## config.mk

```make
export PLATFORM = asap7
export DESIGN_NAME = tone_sequencer
export DESIGN_NICKNAME = d
export VERILOG_FILES = /design/src/rtl/tone_sequencer.sv
export SDC_FILE = /design/constraint.sdc
export NUM_CORES = 1
export LEC_CHECK = 0
export BUFFER_PORTS_ARGS = -buffer_cell BUFx4_ASAP7_75t_R
export CAP_MARGIN = 15
export CORE_MARGIN = 3
export CORE_UTILIZATION = 50
export CORNER = WC
export CTS_CLUSTER_SIZE = 28
export DETAILED_ROUTE_END_ITERATION = 6
export GPL_ROUTABILITY_DRIVEN = 0
export HOLD_SLACK_MARGIN = 15.0
export PLACE_DENSITY = 0.68
export SYNTH_ARGS = -nofsm -noshare
export SYNTH_HDL_FRONTEND = slang
export SYNTH_SLANG_ARGS = --single-unit
```

## constraint.sdc

```tcl
# times in ps, capacitances in fF
create_clock -name clk -period 1070 [get_ports clk]
set_input_delay 214 -clock clk [delete_from_list [all_inputs] [get_ports clk]]
set_output_delay 214 -clock clk [all_outputs]
set_load 10 [all_outputs]
```

## src/rtl/tone_sequencer.sv

```systemverilog
// rtl/tone_sequencer.sv - sequenced square-wave tone player driven from a small note RAM
module tone_sequencer #(
    parameter int DEPTH     = 16,
    parameter int HP_W      = 16,
    parameter int DUR_W     = 8,
    parameter int TICK_DIV  = 500_000,
    parameter int GAP_TICKS = 1,
    parameter int AW        = $clog2(DEPTH)
) (
    input  logic             clk,
    input  logic             rst,
    input  logic             wr_en,
    input  logic [AW-1:0]    wr_addr,
    input  logic [HP_W-1:0]  wr_hp,
    input  logic [DUR_W-1:0] wr_dur,
    input  logic             start,
    input  logic             stop,
    input  logic             loop,
    input  logic             mute,
    output logic             signal,
    output logic             busy,
    output logic [AW-1:0]    note_idx,
    output logic             done
);

    localparam int PW = $clog2(TICK_DIV);
    localparam logic [PW-1:0]    TICK_LAST = PW'(TICK_DIV - 1);
    localparam logic [DUR_W-1:0] GAP_LAST  = DUR_W'((GAP_TICKS > 0) ? GAP_TICKS - 1 : 0);
    localparam logic [AW-1:0]    IDX_LAST  = AW'(DEPTH - 1);

    typedef enum logic [2:0] {
        S_IDLE,
        S_LOAD,
        S_PLAY,
        S_GAP,
        S_NEXT,
        S_END
    } state_t;

    state_t r_state;
    state_t w_next;

    logic [HP_W-1:0]  r_mem_hp  [DEPTH];
    logic [DUR_W-1:0] r_mem_dur [DEPTH];

    logic [AW-1:0]    r_note_idx;
    logic [HP_W-1:0]  r_hp;
    logic [DUR_W-1:0] r_dur;
    logic [HP_W-1:0]  r_tone_cnt;
    logic             r_tone;
    logic [PW-1:0]    r_presc;
    logic [DUR_W-1:0] r_tick_cnt;

    logic [DUR_W-1:0] w_rd_dur;
    logic             w_abort;
    logic             w_tick_wrap;
    logic             w_play_end;
    logic             w_gap_end;

    // Note RAM: no reset, written any time; LOAD takes a private copy.
    always_ff @(posedge clk) begin
        if (wr_en) begin
            r_mem_hp[wr_addr]  <= wr_hp;
            r_mem_dur[wr_addr] <= wr_dur;
        end
    end

    assign w_rd_dur    = r_mem_dur[r_note_idx];
    assign w_abort     = stop && (r_state != S_IDLE);
    assign w_tick_wrap = (r_presc == TICK_LAST);
    assign w_play_end  = (r_state == S_PLAY) && w_tick_wrap && (r_tick_cnt == r_dur - 1'b1);
    assign w_gap_end   = (r_state == S_GAP) && w_tick_wrap && (r_tick_cnt == GAP_LAST);

    always_ff @(posedge clk or posedge rst) begin
        if (rst) begin
            r_state <= S_IDLE;
        end else begin
            r_state <= w_next;
        end
    end

    always_comb begin
        w_next = r_state;
        if (w_abort) begin
            w_next = S_IDLE;
        end else begin
            case (r_state)
                S_IDLE: if (start && !stop) w_next = S_LOAD;
                S_LOAD: w_next = (w_rd_dur == '0) ? S_END : S_PLAY;
                S_PLAY: if (w_play_end) w_next = (GAP_TICKS == 0) ? S_NEXT : S_GAP;
                S_GAP:  if (w_gap_end) w_next = S_NEXT;
                S_NEXT: w_next = (r_note_idx == IDX_LAST) ? S_END : S_LOAD;
                S_END:  w_next = loop ? S_LOAD : S_IDLE;
                default: w_next = S_IDLE;
            endcase
        end
    end

    always_comb begin
        busy     = (r_state != S_IDLE);
        done     = (r_state == S_END) && !loop && !stop;
        signal   = r_tone & ~mute;
        note_idx = r_note_idx;
    end

    // Datapath: note index, latched entry, prescaler, tick and tone counters.
    always_ff @(posedge clk or posedge rst) begin
        if (rst) begin
            r_note_idx <= '0;
            r_hp       <= '0;
            r_dur      <= '0;
            r_tone_cnt <= '0;
            r_tone     <= 1'b0;
            r_presc    <= '0;
            r_tick_cnt <= '0;
        end else if (w_abort) begin
            r_tone_cnt <= '0;
            r_tone     <= 1'b0;
            r_presc    <= '0;
            r_tick_cnt <= '0;
        end else begin
            case (r_state)
                S_IDLE: begin
                    if (start && !stop) r_note_idx <= '0;
                end
                S_LOAD: begin
                    r_hp       <= r_mem_hp[r_note_idx];
                    r_dur      <= w_rd_dur;
                    r_tone_cnt <= '0;
                    r_tone     <= 1'b0;
                    r_presc    <= '0;
                    r_tick_cnt <= '0;
                end
                S_PLAY: begin
                    if (r_hp != '0) begin
                        if (r_tone_cnt == r_hp - 1'b1) begin
                            r_tone_cnt <= '0;
                            r_tone     <= ~r_tone;
                        end else begin
                            r_tone_cnt <= r_tone_cnt + 1'b1;
                        end
                    end
                    if (w_tick_wrap) begin
                        r_presc    <= '0;
                        r_tick_cnt <= r_tick_cnt + 1'b1;
                    end else begin
                        r_presc <= r_presc + 1'b1;
                    end
                    // Leaving PLAY: silence the tone and rearm counters for the gap.
                    if (w_play_end) begin
                        r_tone_cnt <= '0;
                        r_tone     <= 1'b0;
                        r_presc    <= '0;
                        r_tick_cnt <= '0;
                    end
                end
                S_GAP: begin
                    if (w_tick_wrap) begin
                        r_presc    <= '0;
                        r_tick_cnt <= w_gap_end ? '0 : r_tick_cnt + 1'b1;
                    end else begin
                        r_presc <= r_presc + 1'b1;
                    end
                end
                S_NEXT: begin
                    if (r_note_idx != IDX_LAST) r_note_idx <= r_note_idx + 1'b1;
                end
                S_END: begin
                    if (loop) r_note_idx <= '0;
                end
                default: begin
                end
            endcase
        end
    end

endmodule

```

==> out/results.ini <==
[status]
status=finished clean

[sta]
setup_violations=0
fmax_mhz=1171
worst_clock_skew_ps=16.02
hold_viol=0
rsz0062_at_grt=no
finalCritPeriodShare_pct=79.82
period_needed_ps=854.1
setup_tns_ps=0
worst_slack_ps=215.9
maxSlewHeadroom_pct=15.83
tightest_slew_ps=269.3
drv_slew=0

[clocking]
holdBufCountCts=0
clockRootBuffer=BUFx8
htree_num_levels=1
clock_latency_ps=143
path_clk_slew_ps=23
postCtsSetupRepairBufs=0
cts_tree=done
clock-sinks=459
cts_max_path_buffers=3
post_cts_resized=0
cts_inserted_buffers=27

[floorplan]
rows=92
io_pins=42
core-area_um2=627.8
die_width_um=31.32
fp.dieH_um=31.32
die_area_um2=980.9
initial_core_util_pct=51.06

[yosys]
synth_cell_types=33
synthTopCellsByCount=AO21x1 (481), NOR2x1 (399), DFFHQNx1 (384)
synth_xor_area_share_pct=2.402
synth_top_area_share_pct=34.93
ys.flop_type=DFFHQNx1
synth_top_cells_by_area=DFFHQNx1 (35%), AO21x1 (13%), NOR2x1 (11%)
syn_area_um2=320.6
synth_compound_area_share_pct=22.83
ys_async_sr_fraction_pct=16.34
ys_warn_count=1
synth_comb_area_leader=simple AND/OR/NAND/NOR gates
postSynthCellCount=2487
synthAdderAreaFrac_pct=0
yosysTopAreaCell=DFFHQNx1
syn_area_per_cell_um2=0.1289
synthSimpleGateAreaFrac_pct=24.35
yosysMostFrequentCell=AO21x1
synth-seq-cells=459
seq_area_frac_synth_pct=43.80

[route]
drt_iter0_drc=617
avgRoutedWirePerCell_um=2.461
drt_wl_total_um=6689
vias_per_cell=7.797
vias=21190
drtPass1Iterations=4
drc=0
ant_nets=0

[global_route]
overflow=0
grt_pass1_wl_um=10210
grt_usage_pct=7.978
grt_max_degree=76
grt_pass1_vias=18820

[worst_setup_path]
cp_num_cells=3
cp_top_family=buffers and inverters
cp_slowest_stage_delay_ps=164
cp_cell_sequence=INVx4 -> BUFx5 -> BUFx4
endpoint_kind=output port
required_ps=856
cp_max_fo=57
crit_path_top_delay_cell=DFFASRHQNx1
worstPathArrival_ps=640
start_kind=flop
crit_type=flop to output port
rr_worst_depth=10
critPathBufInv=3

[pwr]
vdd_drop_max_mv=1.402
power.density_mw_per_mm2=3813
total_power_mw=1.275
power.leakage_nw=3619

[cells_and_area]
area_growth_pct=4.321
n_antenna_cell=0
drive_gt1_share_pct=21.55
num-nets-final=2503
post-route-util_pct=53.27
instances_no_fill=2718

[placed_design]
dpl.cell_count=2670
port_buffers=41
place_worst_setup_slack_ps=293.2
dp_hpwl_um=4051

[job]
cap_violations=0

[min_path]
hold_path.class=flop to flop
whs_path_depth=1

-- cells in the final DEF, fill, tap and decap left out, drive strengths merged, types with 15 or more instances in the layout --
cell type  Yosys  final
NOR2         399    399
DFFHQN       384    384
OR3           63     63
OA21          73     73
NAND2        141    141
OAI21         34     34
OA33          15     15
XNOR2         27     27
DFFASRHQN     75     75
AOI21         16     16
TIEHI          1     75
OR2           22     22
AND2         128    128
INV          155    160
OA211        122    122
XOR2          21     21
OR4           16     16
BUF          197    117
AND3          69     69
AO21         481    481
-- area by class of cell --
| cell class | count | area (um2) |
|---|---|---|
| fill | 3172 | 293.4 |
| multi-input combinational | 1675 | 159.0 |
| sequential | 459 | 140.4 |
| clock buffer | 42 | 10.07 |
| timing repair buffer | 75 | 7.334 |
| inverter | 155 | 6.882 |
| tap | 231 | 6.736 |
| tie | 75 | 3.281 |
| clock inverter | 6 | 0.7436 |
-- cells by family after synthesis --
kind of cell    after synthesis
compound gates              750
xor+xnor                     48
buf+inv                     352
flops                       459
other cells                   1
simple gates                877
-- path summary, 6_finish.rpt --
path                                 end        start  slack, ps
hold reg to reg                 r_hp[15]     r_hp[15]         99
setup / recovery             note_idx[0]  note_idx[0]        216
hold / removal                  r_hp[15]     r_hp[15]         99
setup reg to reg              r_state[2]  note_idx[1]        273
min in group asynchronous  r_tone_cnt[0]          rst        127
max in group asynchronous    r_presc[17]          rst        766
-- registers in the layout (all words and copies together), names as in the netlist --
name,flops
r_presc,19
r_hp,16
r_state,3
r_tone_cnt,16
note_idx,4
r_tone,1
r_mem_dur,128
r_dur,8
r_mem_hp,256
r_tick_cnt,8
-- stage by stage --
stage          hold WS, ps  instance area [um2]
3_5_place_dp         99.29                323.6
5_1_grt              104.2                334.4
6_report             99.27                334.4
2_1_floorplan        89.34                323.8
4_1_cts              99.05                334.4
3_3_place_gp         98.81                323.6
-- metal layers --
layer / track usage (%) / vias up / routed length, um
M7: 0 / - / 0
M6: 0 / 0 / 0
M5: 0.9515 / 0 / 94
M4: 1.505 / 77 / 619
M3: 15.97 / 1039 / 3161
M2: 20.13 / 11880 / 2813
M1: - / 8199 / -
-- where the power goes --
group          internal (mW)  switching [mW]
combinational          0.216           0.141
clock                  0.154           0.138
sequential             0.539          0.0828
Power figures use the tool's default switching activity.
